[src/rtl/expand_bitwidth_if.sv]
// Streaming bin interface for expand_bitwidth: narrowed bins in, widened bins out.
// Signal names keep the block's _i/_o direction suffixes as seen from the DUT.
interface expand_bitwidth_if #(
  parameter int IW = 8,
  parameter int OW = 10,
  parameter int EW = 3
);
  logic [2*IW-1:0] data_i;
  logic            valid_i;
  logic            sop_i;
  logic [EW-1:0]   shift_i;
  logic            ready_o;
  logic [2*OW-1:0] data_o;
  logic            valid_o;
  logic            ready_i;
  logic            sop_o;
  logic            eop_o;
  logic            sat_alarm_o;
  logic            frame_err_o;

  modport slave (
    input  data_i, valid_i, sop_i, shift_i, ready_i,
    output ready_o, data_o, valid_o, sop_o, eop_o, sat_alarm_o, frame_err_o
  );

  modport master (
    output data_i, valid_i, sop_i, shift_i, ready_i,
    input  ready_o, data_o, valid_o, sop_o, eop_o, sat_alarm_o, frame_err_o
  );
endinterface

[src/rtl/expand_bitwidth.sv]
// Restores narrowed {im,re} bins to OW bits: sign-extend, apply the per-frame
// left shift latched on sop, then saturate or wrap. Single registered output stage.
module expand_bitwidth #(
  parameter int IW     = 8,
  parameter int OW     = 10,
  parameter int N      = 256,
  parameter int EW     = 3,
  parameter int SAT_EN = 1
) (
  input  logic               clk_i,
  input  logic               srst_n_i,
  expand_bitwidth_if.slave   bus
);
  localparam int XW = IW + (1 << EW) - 1;
  localparam int WW = (XW > OW) ? XW : OW;
  localparam int CW = $clog2(N);

  generate
    if (OW < IW) begin : g_bad_ow
      $fatal(1, "expand_bitwidth: OW must be >= IW");
    end
    if (N < 2) begin : g_bad_n
      $fatal(1, "expand_bitwidth: N must be >= 2");
    end
  endgenerate

  typedef enum logic {IDLE, ACTIVE} state_e;

  state_e                 state_q, state_d;
  logic [CW-1:0]          cnt_q, cnt_d;
  logic [EW-1:0]          sh_q, sh_d;

  logic                   valid_q, valid_d;
  logic                   sop_q, sop_d;
  logic                   eop_q, eop_d;
  logic                   sat_q, sat_d;
  logic                   err_q, err_d;
  logic [1:0][OW-1:0]     data_q, data_d;

  logic [1:0][IW-1:0]     din;
  logic [EW-1:0]          sh_use;
  logic [1:0]             sat_comp;
  logic                   acc;

  assign din         = bus.data_i;
  assign bus.ready_o = !valid_q || bus.ready_i;
  assign acc         = bus.valid_i && bus.ready_o;

  // Returns {overflow, value}; overflow means the top bits above OW-1 disagree.
  function automatic logic [OW:0] expand(input logic [IW-1:0] x, input logic [EW-1:0] s);
    logic [WW-1:0] w;
    logic [WW-OW:0] hi;
    logic ovf;
    w   = {{(WW-IW){x[IW-1]}}, x};
    w   = w << s;
    hi  = w[WW-1:OW-1];
    ovf = !((&hi) || !(|hi));
    if (ovf && SAT_EN != 0)
      expand = w[WW-1] ? {1'b1, 1'b1, {(OW-1){1'b0}}} : {1'b1, 1'b0, {(OW-1){1'b1}}};
    else
      expand = {1'b0, w[OW-1:0]};
  endfunction

  always_ff @(posedge clk_i) begin
    if (!srst_n_i) begin
      state_q <= IDLE;
      cnt_q   <= '0;
      sh_q    <= '0;
    end else begin
      state_q <= state_d;
      cnt_q   <= cnt_d;
      sh_q    <= sh_d;
    end
  end

  // A sop beat always restarts the frame, whether we were idle or mid-frame.
  always_comb begin
    state_d = state_q;
    cnt_d   = cnt_q;
    sh_d    = sh_q;
    if (acc) begin
      if (bus.sop_i) begin
        state_d = ACTIVE;
        cnt_d   = CW'(1);
        sh_d    = bus.shift_i;
      end else if (state_q == ACTIVE) begin
        if (cnt_q == CW'(N-1)) begin
          state_d = IDLE;
          cnt_d   = '0;
        end else begin
          cnt_d = cnt_q + CW'(1);
        end
      end
    end
  end

  always_comb begin
    valid_d = 1'b0;
    sop_d   = 1'b0;
    eop_d   = 1'b0;
    err_d   = 1'b0;
    sh_use  = sh_q;
    if (acc) begin
      if (bus.sop_i) begin
        valid_d = 1'b1;
        sop_d   = 1'b1;
        sh_use  = bus.shift_i;
        err_d   = (state_q == ACTIVE);
      end else if (state_q == ACTIVE) begin
        valid_d = 1'b1;
        eop_d   = (cnt_q == CW'(N-1));
      end else begin
        err_d = 1'b1;
      end
    end
    for (int g = 0; g < 2; g++) begin
      {sat_comp[g], data_d[g]} = expand(din[g], sh_use);
    end
    sat_d = valid_d && (|sat_comp);
    if (!valid_d) data_d = '0;
  end

  always_ff @(posedge clk_i) begin
    if (!srst_n_i) begin
      valid_q <= 1'b0;
      data_q  <= '0;
      sop_q   <= 1'b0;
      eop_q   <= 1'b0;
      sat_q   <= 1'b0;
      err_q   <= 1'b0;
    end else begin
      err_q <= err_d;
      if (bus.ready_o) begin
        valid_q <= valid_d;
        data_q  <= data_d;
        sop_q   <= sop_d;
        eop_q   <= eop_d;
        sat_q   <= sat_d;
      end
    end
  end

  assign bus.valid_o     = valid_q;
  assign bus.data_o      = data_q;
  assign bus.sop_o       = sop_q;
  assign bus.eop_o       = eop_q;
  assign bus.sat_alarm_o = sat_q;
  assign bus.frame_err_o = err_q;
endmodule

[src/flat_wrapper.sv]
// flat-port wrapper written by rule: the top's interface ports become plain ports
module expand_bitwidth_flat 
#(
  parameter int IW     = 8,
  parameter int OW     = 10,
  parameter int N      = 256,
  parameter int EW     = 3,
  parameter int SAT_EN = 1
)
  (clk_i, srst_n_i, bus_data_i, bus_valid_i, bus_sop_i, bus_shift_i, bus_ready_i, bus_ready_o, bus_data_o, bus_valid_o, bus_sop_o, bus_eop_o, bus_sat_alarm_o, bus_frame_err_o);
  expand_bitwidth_if #(.IW(IW), .OW(OW), .EW(EW)) bus_i ();
  input  logic clk_i;
  input  logic srst_n_i;
  input wire logic [$bits(bus_i.data_i)-1:0] bus_data_i;
  input wire logic [$bits(bus_i.valid_i)-1:0] bus_valid_i;
  input wire logic [$bits(bus_i.sop_i)-1:0] bus_sop_i;
  input wire logic [$bits(bus_i.shift_i)-1:0] bus_shift_i;
  input wire logic [$bits(bus_i.ready_i)-1:0] bus_ready_i;
  output wire logic [$bits(bus_i.ready_o)-1:0] bus_ready_o;
  output wire logic [$bits(bus_i.data_o)-1:0] bus_data_o;
  output wire logic [$bits(bus_i.valid_o)-1:0] bus_valid_o;
  output wire logic [$bits(bus_i.sop_o)-1:0] bus_sop_o;
  output wire logic [$bits(bus_i.eop_o)-1:0] bus_eop_o;
  output wire logic [$bits(bus_i.sat_alarm_o)-1:0] bus_sat_alarm_o;
  output wire logic [$bits(bus_i.frame_err_o)-1:0] bus_frame_err_o;
  assign bus_i.data_i = bus_data_i;
  assign bus_i.valid_i = bus_valid_i;
  assign bus_i.sop_i = bus_sop_i;
  assign bus_i.shift_i = bus_shift_i;
  assign bus_i.ready_i = bus_ready_i;
  assign bus_ready_o = bus_i.ready_o;
  assign bus_data_o = bus_i.data_o;
  assign bus_valid_o = bus_i.valid_o;
  assign bus_sop_o = bus_i.sop_o;
  assign bus_eop_o = bus_i.eop_o;
  assign bus_sat_alarm_o = bus_i.sat_alarm_o;
  assign bus_frame_err_o = bus_i.frame_err_o;
  expand_bitwidth #(.IW(IW), .OW(OW), .N(N), .EW(EW), .SAT_EN(SAT_EN)) u_core (.clk_i(clk_i), .srst_n_i(srst_n_i), .bus(bus_i));
endmodule
[config.mk]
export PLATFORM = asap7
export DESIGN_NAME = expand_bitwidth_flat
export DESIGN_NICKNAME = d
export VERILOG_FILES = /design/src/rtl/expand_bitwidth_if.sv /design/src/rtl/expand_bitwidth.sv /design/src/flat_wrapper.sv
export SDC_FILE = /design/constraint.sdc
export NUM_CORES = 1
export LEC_CHECK = 0
export ABC_AREA = 1
export BUFFER_PORTS_ARGS = -buffer_cell BUFx2_ASAP7_75t_R
export CORE_UTILIZATION = 60
export CORNER = BC
export CTS_BUF_LIST = BUFx4_ASAP7_75t_R BUFx8_ASAP7_75t_R BUFx16f_ASAP7_75t_R
export DETAILED_ROUTE_END_ITERATION = 12
export MAX_ROUTING_LAYER = M5
export PLACE_DENSITY = 0.95
export SLEW_MARGIN = 15
export SYNTH_ARGS = -nofsm -noshare
export SYNTH_HDL_FRONTEND = slang
export SYNTH_SLANG_ARGS = --single-unit
[constraint.sdc]
# times in ps, capacitances in fF
create_clock -name clk_i -period 618 [get_ports clk_i]
set_input_delay 92.7 -clock clk_i [delete_from_list [all_inputs] [get_ports clk_i]]
set_output_delay 92.7 -clock clk_i [all_outputs]
set_load 0.5 [all_outputs]
==> results of run 1 <==
==> worst max-delay path by stage <==
stage	cells after the start	endpoint	from
after floorplan	15	u_core.bus.data_o[4]	bus_ready_i
after global placement	13	u_core.bus.data_o[0]	bus_ready_i
after detailed placement	13	u_core.bus.data_o[0]	bus_ready_i
after CTS	13	u_core.bus.data_o[2]	bus_ready_i
after global routing	13	u_core.bus.data_o[0]	bus_ready_i
final	13	u_core.bus.data_o[0]	bus_ready_i
==> per-stage QoR <==
step	setup slack, ps	area [µm²]	cells	total power (µW)
after floorplan	296	45.0	396	193
after global placement	197	48.1	486	203
after detailed placement	188	48.1	486	204
after CTS	225	49.1	494	272
after global routing	211	49.1	494	279
final	220	49.1	494	271
==> registers in the layout, indices dropped and copies added, names as in the netlist <==
register,flops
u_core.bus.eop_o,1
u_core.bus.data_o,20
u_core.bus.sat_alarm_o,1
u_core.state_q,1
u_core.bus.sop_o,1
u_core.cnt_q,8
u_core.sh_q,3
u_core.bus.valid_o,1
u_core.bus.frame_err_o,1
==> cell type report <==
type	instances	share of cell area, %
Inverter	61	5.85
Multi-Input combinational cell	277	59.2
Clock buffer	6	1.69
Tap cell	62	3.68
Clock inverter	2	0.356
Timing Repair Buffer	49	7.27
Sequential cell	37	22.0
==> power by group <==
part           internal, µW  leakage [µW]  switching [µW]
clock                  36.1      0.000837            34.3
combinational          37.5        0.0221            65.7
sequential             95.7       0.00605            2.14
==> per-layer routing <==
layer  GRT usage [%]  share of wire (%)  routed length [µm]  vias to the layer above
M5              2.96                4.3                  33                        0
M1                 -                  -                   -                     1359
M2              22.1                 38                 297                     1729
M7                 -                  0                   0                        -
M3              17.2                 48                 369                      199
M4              1.23                9.8                  76                       29
M6                 -                  0                   0                        0
==> logic make-up after synthesis <==
| group | count (synthesis) | synth area share (%) |
|---|---|---|
| xor+xnor | 2 | 0.712 |
| simple gates | 115 | 23.9 |
| flops | 37 | 24.0 |
| compound gates | 160 | 40.0 |
| buf+inv | 82 | 11.4 |
==> worst max-delay path: cells and delay by family <==
family	cells	cell delay, ps
and+or+nand+nor	4	71
AOI/OAI and AO/OA	6	139
buffers and inverters	3	114
==> cells in the final DEF, fill, tap and decap left out, types with 2 or more instances in the layout <==
cell	synthesis	final
BUFx4	0	5
NAND2x1	46	46
AO21x1	23	23
AOI21x1	57	57
INVx1	59	59
OA211x2	5	5
AND2x2	14	14
NOR2x1	36	36
AND3x1	10	10
INVx5	1	2
BUFx2	10	49
AO32x1	3	3
OAI21x1	67	67
XOR2x2	2	2
NAND2x2	3	3
OA21x2	4	4
DFFHQNx1	37	37
AND2x4	3	3
==> results.sh, run 1 <==
export IMPL_status="complete, no violations"
export IMPL_clk_latency_ps=42
export IMPL_hp_class="register to register"
export IMPL_skew_ps=2.50
export IMPL_clock_sinks=37
export IMPL_cts_clk_slew_worst_paths_ps=19
export IMPL_grt_pass1_vias=3100
export IMPL_max_stage_delay_ps=84
export IMPL_r2r_start="u_core.bus.valid_o"
export IMPL_required_ps=647
export IMPL_rsz0062_at_grt="no"
export IMPL_n_fill_cell=366
export IMPL_place_congestion=0.551
export IMPL_nets=455
export IMPL_cts_setup_buffers=0
export IMPL_cts_resized=0
export IMPL_ctsHoldBuffers=0
export IMPL_synth_top_area_cell="DFFHQNx1"
export IMPL_cpMostUsedCell="OAI21x1"
export IMPL_multi_input_area_um2=29.1
export IMPL_diodes=0
export IMPL_ys_warn_count=1
export IMPL_firstDrtPassIters=4
export IMPL_track_usage_pct=11.6
export IMPL_fin_crit_ps=398
export IMPL_maxCapViolCount=0
export IMPL_fin_crit_sh_pct=64.4
export IMPL_rr_endpoint="u_core.bus.data_o[0]"
export IMPL_cts_tree="done"
export IMPL_die_x_um=10.7
export IMPL_cts_max_level=2
export IMPL_drc_errors=0
export IMPL_hold_depth=1
export IMPL_hold_viol_final=0
export IMPL_cts_root_buf="BUFx4"
export IMPL_crit_type="primary input to register"
export IMPL_yosysUniqueCellTypes=27
export IMPL_io_buffers=49
export IMPL_power_leakage_uw=0.0290
export IMPL_drv_slew=0
export IMPL_syn_cell_area_um2=45.0
export IMPL_max_vdd_ir_drop_uv=1380
export IMPL_fin_tns_setup_ps=0
export IMPL_synth_avg_cell_area_um2=0.114
export IMPL_worstPathCellList="BUFx2 -> OAI21x1 -> INVx5 -> AO21x1 -> OA21x2 -> INVx1 -> OAI21x1 -> NAND2x1 -> NOR2x1 -> NAND2x1 -> AND2x4 -> OAI21x1 -> AOI21x1"
export IMPL_ant_nets=0
export IMPL_core_area_um2=71.9
export IMPL_grt_overflow=0
export IMPL_die_area_um2=114
export IMPL_synth_top_area_share_pct=24.0
export IMPL_max_slew_worst_pin_slew_ps=205
export IMPL_cp_max_fo=20
export IMPL_numCtsBuffers=5
export IMPL_place_hpwl_um=635
export IMPL_detailroute_via_count=3316
export IMPL_start_util_pct=62.6
export IMPL_drtIter0Drc=61
export IMPL_io_pins=50
export IMPL_start_kind="primary input"
export IMPL_r2r_cells=12
export IMPL_synth_seq_cells=37
export IMPL_min_to="u_core.cnt_q[3]"
export IMPL_setup_viol=0
export IMPL_yosysSeqAreaShare_pct=24.0
export IMPL_end_kind="register"
export IMPL_syn_to_final_growth_pct=9.13
export IMPL_die_height_um=10.7
export IMPL_grt_start_max_net_pins=28
export IMPL_rrSetupSlack_ps=235
export IMPL_crit_slowest_cell="INVx1"
export IMPL_synthTopCellsByArea="DFFHQNx1, OAI21x1, AOI21x1, NAND2x1, NOR2x1"
export IMPL_final_seq_area_um2=10.8
export IMPL_power_density_mw_per_mm2=5520
export IMPL_fin_util_pct=68.4
export IMPL_rows=31
export IMPL_synthFlopType="DFFHQNx1"
export IMPL_viasPerCell=6.71
export IMPL_hold_ws_ps=47.9
export IMPL_drive_gt1_share_pct=21.3
export IMPL_fmaxAchievable_mhz=2510
export IMPL_synthCells=396
export IMPL_hold_start="u_core.cnt_q[3]"
export IMPL_netlist_top_cells_count="OAI21x1, INVx1, AOI21x1"
export IMPL_drt_total_wl_um=776
export IMPL_grt_pass1_wl_um=1360
export IMPL_clock_path_buffers=2
export IMPL_async_reset_ff_share_pct=0
export IMPL_synth_most_common_cell="OAI21x1"
export IMPL_wl_per_cell_um=1.57
export IMPL_crit_arrival_ps=426
export IMPL_slew_headroom_pct=36.0
export IMPL_syn_nets=420
No activity file was read; power rests on OpenSTA's default activity.
==> run 2: changes to the inputs <==
--- a/config.mk
+++ b/config.mk
@@ -5,14 +5,14 @@
 export SDC_FILE = /design/constraint.sdc
 export NUM_CORES = 1
 export LEC_CHECK = 0
-export ABC_AREA = 1
+export ABC_AREA = 0
 export BUFFER_PORTS_ARGS = -buffer_cell BUFx2_ASAP7_75t_R
-export CORE_UTILIZATION = 60
+export CORE_UTILIZATION = 58
 export CORNER = BC
 export CTS_BUF_LIST = BUFx4_ASAP7_75t_R BUFx8_ASAP7_75t_R BUFx16f_ASAP7_75t_R
 export DETAILED_ROUTE_END_ITERATION = 12
 export MAX_ROUTING_LAYER = M5
-export PLACE_DENSITY = 0.95
+export PLACE_DENSITY = 0.93
 export SLEW_MARGIN = 15
 export SYNTH_ARGS = -nofsm -noshare
 export SYNTH_HDL_FRONTEND = slang
==> constraint.sdc (replaced) <==
# times in ps, capacitances in fF
create_clock -name clk_i -period 400 [get_ports clk_i]
set_input_delay 60 -clock clk_i [delete_from_list [all_inputs] [get_ports clk_i]]
set_output_delay 60 -clock clk_i [all_outputs]
set_load 0.5 [all_outputs]
==> run 2 against run 1 <==
  * Die area down 2.6%
  * Via count up 11%
  * Area after synthesis down 6.4%
  * Combinational power up 29%
  * Routed wire length up 17%
  * Utilization down 2.6 points
  * Global-route usage up 1.6 points
  * Power up 39%
  * Critical endpoint is now u_core.bus.data_o[16]
  * Clock skew down 0.12 ps
  * Highest routed layer unchanged
  * Sequential share of layout area up 1.2 points
==> results.sh, run 2 <==
export IMPL_status="complete, no violations"
export IMPL_grt_pass1_vias=3237
export IMPL_maxCapViolCount=0
export IMPL_clk_latency_ps=41
export IMPL_yosysUniqueCellTypes=36
export IMPL_synth_most_common_cell="INVx1"
export IMPL_combPwrFrac_pct=35.3
export IMPL_core_area_um2=71.0
export IMPL_r2r_start="u_core.bus.valid_o"
export IMPL_rrSetupSlack_ps=92
export IMPL_synthFlopType="DFFHQNx1"
export IMPL_power_uw=377
export IMPL_swShare_pct=31.1
export IMPL_required_ps=429
export IMPL_crit_arrival_ps=337
export IMPL_crit_slowest_cell="DFFHQNx1"
export IMPL_synth_compound_area_share_pct=34.6
export IMPL_setup_viol=0
export IMPL_fin_tns_setup_ps=0
export IMPL_end_kind="register"
export IMPL_synth_avg_cell_area_um2=0.114
export IMPL_cpMostUsedCell="OA211x2"
export IMPL_hold_start="bus_valid_i"
export IMPL_synth_fa_ha_area_share_pct=0
export IMPL_dp_slack_ps=55.9
export IMPL_io_buffers=49
export IMPL_syn_cell_area_um2=42.1
export IMPL_cp_max_fo=20
export IMPL_p_seq_share_pct=40.5
export IMPL_power_density_mw_per_mm2=8080
export IMPL_fmaxAchievable_mhz=3240
export IMPL_final_common_cell="BUFx2"
export IMPL_netlist_top_cells_count="INVx1, DFFHQNx1, AO21x1"
export IMPL_hp_class="primary input to register"
export IMPL_nets=431
export IMPL_rows=31
export IMPL_ys_warn_count=1
export IMPL_drive_gt1_share_pct=36.4
export IMPL_ant_nets=0
export IMPL_grt_overflow=0
export IMPL_io_pins=50
export IMPL_slew_headroom_pct=73.6
export IMPL_max_slew_worst_pin_slew_ps=84.4
export IMPL_die_height_um=10.5
export IMPL_ctsHoldBuffers=0
export IMPL_clock_sinks=37
export IMPL_synth_comb_area_leader="compound AO/OA/AOI/OAI gates"
export IMPL_diodes=0
export IMPL_start_kind="register"
export IMPL_detailroute_via_count=3674
export IMPL_synth_xor_area_share_pct=1.14
export IMPL_start_util_pct=59.4
export IMPL_drt_total_wl_um=907
export IMPL_hold_ws_ps=33.0
export IMPL_syn_to_final_growth_pct=10.7
export IMPL_place_hpwl_um=719
export IMPL_cts_clk_slew_worst_paths_ps=16
export IMPL_viasPerCell=7.83
export IMPL_min_to="u_core.bus.frame_err_o"
export IMPL_synth_top_area_share_pct=25.6
export IMPL_fin_crit_sh_pct=77.1
export IMPL_hold_depth=2
export IMPL_cts_setup_buffers=0
export IMPL_fin_crit_ps=308
export IMPL_synth_top_area_cell="DFFHQNx1"
export IMPL_grt_pass1_wl_um=1490
export IMPL_synthTopCellsByArea="DFFHQNx1, AO21x1, OA21x2, OR3x1, AND2x2"
export IMPL_instances_no_fill=469
export IMPL_async_reset_ff_share_pct=0
export IMPL_track_usage_pct=13.2
export IMPL_die_x_um=10.5
export IMPL_rr_endpoint="u_core.bus.data_o[16]"
export IMPL_skew_ps=2.38
export IMPL_r2r_cells=9
export IMPL_power_leakage_uw=0.0292
export IMPL_mostFrequentLayoutCells="BUFx2, INVx1, DFFHQNx1"
export IMPL_numCtsBuffers=5
export IMPL_switchingPower_uw=117
export IMPL_crit_type="register to register"
export IMPL_synth_seq_cells=37
export IMPL_cts_tree="done"
export IMPL_dp_cells=462
export IMPL_syn_nets=393
export IMPL_drc_errors=0
export IMPL_cts_resized=0
export IMPL_rsz0062_at_grt="no"
export IMPL_hold_viol_final=0
export IMPL_drtIter0Drc=103
export IMPL_cts_max_level=2
export IMPL_clkPwrFrac_pct=24.3
export IMPL_p_int_uw=260
export IMPL_setup_slack_ps=91.7
export IMPL_firstDrtPassIters=4
export IMPL_max_vdd_ir_drop_uv=2440
export IMPL_grt_start_max_net_pins=33
export IMPL_cts_root_buf="BUFx4"
export IMPL_place_congestion=0.579
export IMPL_synthSimpleGateAreaFrac_pct=29.6
export IMPL_yosysSeqAreaShare_pct=25.6
export IMPL_die_area_um2=111
export IMPL_clock_path_buffers=2
export IMPL_drv_slew=0
export IMPL_largest_reg_flops=20
export IMPL_max_stage_delay_ps=46
export IMPL_synthCells=369
export IMPL_worstPathCellList="OA211x2 -> BUFx3 -> OR2x2 -> AND3x1 -> AO221x1 -> OA211x2 -> AO21x1 -> OA211x2 -> AOI211x1"
export IMPL_wl_per_cell_um=1.93
## run 2: cell count changes after synthesis, sizes merged, moves of 21 or more
cell and delta:
AOI21 -54, OAI21 -54, NOR2 -28, OR3 +28
NAND2 -26, OA21 +21
## run 2: cell families after synthesis
logic type / after synthesis
compound gates: 129
xor+xnor: 3
buf+inv: 66
flops: 37
simple gates: 134
## run 2: layout make-up
cell class | instances | area [µm²]
multi-input combinational | 266 | 27.5
clock buffer | 7 | 0.787
inverter | 46 | 2.01
timing repair buffer | 51 | 3.75
tap | 62 | 1.81
fill | 377 | 24.3
sequential | 37 | 10.8
## run 2: worst max-delay path by stage
stage | start | end | cells past startpoint | slack, ps
after global placement | bus_sop_i | u_core.bus.data_o[18] | 10 | 61
after detailed placement | bus_sop_i | u_core.bus.data_o[4] | 9 | 56
after global routing | u_core.bus.valid_o | u_core.bus.data_o[4] | 8 | 84
after floorplan | bus_sop_i | u_core.bus.data_o[4] | 11 | 108
after CTS | u_core.bus.valid_o | u_core.bus.data_o[16] | 9 | 96
final | u_core.bus.valid_o | u_core.bus.data_o[16] | 9 | 92
## run 2: worst max-delay path, delay by kind of cell (launching register included)
family,cells,cell delay [ps]
AO/OA/AOI/OAI,6,158
AND/OR/NAND/NOR,2,53
buffers and inverters,1,32
flip-flops,1,46
## run 2: metrics by stage
| step | util (%) | instance area [µm²] |
|---|---|---|
| 2_1_floorplan | - | 42.1 |
| 3_3_place_gp | 64.6 | 45.9 |
| 3_5_place_dp | 64.6 | 45.9 |
| 4_1_cts | 65.7 | 46.6 |
| 5_1_grt | 65.7 | 46.6 |
| 6_report | 65.7 | 46.6 |
## run 2: per-layer routing
metal | vias to the layer above | global-route usage, % | wire, µm
M1 | 1419 | - | -
M2 | 1896 | 23.5 | 321
M3 | 313 | 20.2 | 439
M4 | 46 | 2.65 | 112
M5 | 0 | 2.72 | 33
M6 | 0 | - | 0
M7 | - | - | 0
## run 2: power groups by stage
stage          sequential (µW)  clock [µW]  combinational [µW]
2_1_floorplan              156           0                 113
3_3_place_gp               157           0                 130
3_5_place_dp               157           0                 131
4_1_cts                    153        91.2                 132
5_1_grt                    153        95.1                 138
6_report                   153        91.4                 133
==> run 3: changes to the inputs <==
--- a/config.mk
+++ b/config.mk
@@ -5,14 +5,14 @@
 export SDC_FILE = /design/constraint.sdc
 export NUM_CORES = 1
 export LEC_CHECK = 0
-export ABC_AREA = 0
+export ABC_AREA = 1
 export BUFFER_PORTS_ARGS = -buffer_cell BUFx2_ASAP7_75t_R
-export CORE_UTILIZATION = 58
+export CORE_UTILIZATION = 53
 export CORNER = BC
 export CTS_BUF_LIST = BUFx4_ASAP7_75t_R BUFx8_ASAP7_75t_R BUFx16f_ASAP7_75t_R
 export DETAILED_ROUTE_END_ITERATION = 12
 export MAX_ROUTING_LAYER = M5
-export PLACE_DENSITY = 0.93
+export PLACE_DENSITY = 0.9
 export SLEW_MARGIN = 15
 export SYNTH_ARGS = -nofsm -noshare
 export SYNTH_HDL_FRONTEND = slang
==> constraint.sdc (replaced) <==
# times in ps, capacitances in fF
create_clock -name clk_i -period 260 [get_ports clk_i]
set_input_delay 39 -clock clk_i [delete_from_list [all_inputs] [get_ports clk_i]]
set_output_delay 39 -clock clk_i [all_outputs]
set_load 0.5 [all_outputs]
==> run 3 against run 2 <==
  * First-iteration DRC count decreased by 26%
  * Sequential share of layout area decreased by 4.0 points
  * Critical endpoint unchanged
  * Largest cell class unchanged
  * Clock skew increased by 0.92 ps
  * Sequential cell count unchanged
  * Global-route usage decreased by 1.2 points
  * Non-clock buffer count increased by 70
  * Clock-buffer cell count decreased by 2
  * Via count decreased by 0.76%
  * Worst setup slack got worse by 100 ps
  * Cell area increased by 21%
  * The flow now finishes with violations (setup timing)
  * Critical path depth increased by 5
  * Power increased by 80%
==> results.sh, run 3 (same netlist as run 1, synthesis figures left out) <==
export IMPL_max_slew_worst_pin_slew_ps=70.3
export IMPL_skew_ps=3.30
export IMPL_final_common_cell="OAI21x1"
export IMPL_cts_root_buf="BUFx4"
export IMPL_power_leakage_uw=0.0360
export IMPL_dpl_instance_area_um2=54.0
export IMPL_drtIter0Drc=76
export IMPL_nets=527
export IMPL_rsz0062_at_grt="yes"
export IMPL_hold_ws_ps=14.0
export IMPL_grt_use_m3_pct=19.5
export IMPL_setup_viol=16
export IMPL_place_hpwl_um=741
export IMPL_cp_max_fo=14
export IMPL_numCtsBuffers=5
export IMPL_cts_max_level=2
export IMPL_violations="setup timing"
export IMPL_core_area_um2=81.8
export IMPL_setup_slack_ps=-8.38
export IMPL_use_m2_pct=21.3
export IMPL_viasPerCell=6.40
export IMPL_drive_gt1_share_pct=32.9
export IMPL_syn_to_final_growth_pct=25.3
export IMPL_largest_reg_flops=20
export IMPL_final_design_area_no_fill_um2=56.4
export IMPL_rows=33
export IMPL_grt_pass1_vias=3578
export IMPL_max_vdd_ir_drop_uv=2850
export IMPL_m4_usage_pct=1.19
export IMPL_grt_overflow=0
export IMPL_clock_path_buffers=2
export IMPL_track_usage_pct=12.0
export IMPL_slew_headroom_pct=78.0
export IMPL_hp_class="primary input to register"
export IMPL_cts_tree="done"
export IMPL_diodes=0
export IMPL_firstDrtPassIters=4
export IMPL_die_area_um2=126
export IMPL_clk_latency_ps=43
export IMPL_drc_errors=0
export IMPL_start_util_pct=55.0
export IMPL_wl_per_cell_um=1.59
export IMPL_fin_crit_ps=268
export IMPL_place_congestion=0.564
export IMPL_start_kind="register"
export IMPL_drt_total_wl_um=904
export IMPL_crit_type="register to register"
export IMPL_detailroute_via_count=3646
export IMPL_required_ps=290
export IMPL_status="finished, violations left"
export IMPL_cts_clk_slew_worst_paths_ps=20
export IMPL_maxCapViolCount=0
export IMPL_drv_slew=0
export IMPL_mostFrequentLayoutCells="OAI21x1, INVx1, AOI21x1"
export IMPL_top_usage_layer="M2"
export IMPL_io_pins=50
export IMPL_clock_sinks=37
export IMPL_end_kind="register"
export IMPL_power_density_mw_per_mm2=12000
export IMPL_fin_crit_sh_pct=103
export IMPL_die_height_um=11.2
export IMPL_grt_pass1_wl_um=1550
export IMPL_ant_nets=0
export IMPL_fmaxAchievable_mhz=3730
export IMPL_io_buffers=49
export IMPL_crit_arrival_ps=298
export IMPL_grt_start_max_net_pins=22
export IMPL_hold_viol_final=0
export IMPL_die_x_um=11.2
export IMPL_ctsHoldBuffers=0
## run 3: repair_timing
action / CTS / global route
cloned: 2 / 0
endpoints found under the setup margin: 19 / 19
pin swaps: 23 / 15
resized for setup: 5 / 1
setup buffers: 10 / 3
## run 3: critical path, cell delays in order (launching register included)
cell	delay (ps)
DFFHQNx1	42
OAI21x1	27
INVx5	12
NAND2x2	10
OAI21x1	9
BUFx6f	18
INVx11	13
AOI21x1	14
NOR2x1	13
NAND2x1	9
AOI21x1	12
NAND2x2	12
AOI21x1	23
OAI21x1	15
AOI21x1	10
## run 3: report_power, final
part | internal (µW) | switching [µW] | total (µW)
sequential | 227 | 4.48 | 232
combinational | 135 | 174 | 309
clock | 54.0 | 82.5 | 136
## run 3: layer usage
| layer | vias up | wire [µm] |
|---|---|---|
| M6 | 0 | 0 |
| M1 | 1503 | - |
| M5 | 0 | 31 |
| M2 | 1904 | 337 |
| M4 | 31 | 71 |
| M3 | 208 | 463 |
| M7 | - | 0 |
## run 3: metrics by stage
stage / util, % / total power [µW] / cells / setup slack [ps] / setup TNS [ps]
2_1_floorplan: - / 459 / 396 / -14.5 / -216
3_3_place_gp: 66.1 / 527 / 547 / -14.0 / -234
3_5_place_dp: 66.1 / 532 / 547 / -18.0 / -297
4_1_cts: 68.6 / 674 / 567 / -2.61 / -13.5
5_1_grt: 69.0 / 697 / 570 / -14.4 / -227
6_report: 69.0 / 678 / 570 / -8.38 / -88.9
## run 3: worst paths after layout
check                startpoint                     to  slack, ps  cells past startpoint
max          u_core.bus.valid_o  u_core.bus.data_o[16]         -8                     14
min reg2reg     u_core.cnt_q[5]        u_core.cnt_q[5]         48                      1
min                    srst_n_i     u_core.bus.valid_o         14                      2
max reg2reg  u_core.bus.valid_o  u_core.bus.data_o[16]         -8                     14
## run 3: area by class of cell
cell class                      instances  area (µm²)
Timing Repair Buffer                  121        10.7
Clock buffer                            5       0.510
Tap cell                               66        1.92
Fill cell                             391        25.4
Multi-Input combinational cell        277        29.3
Inverter                               61        2.87
Clock inverter                          3       0.262
Sequential cell                        37        10.8
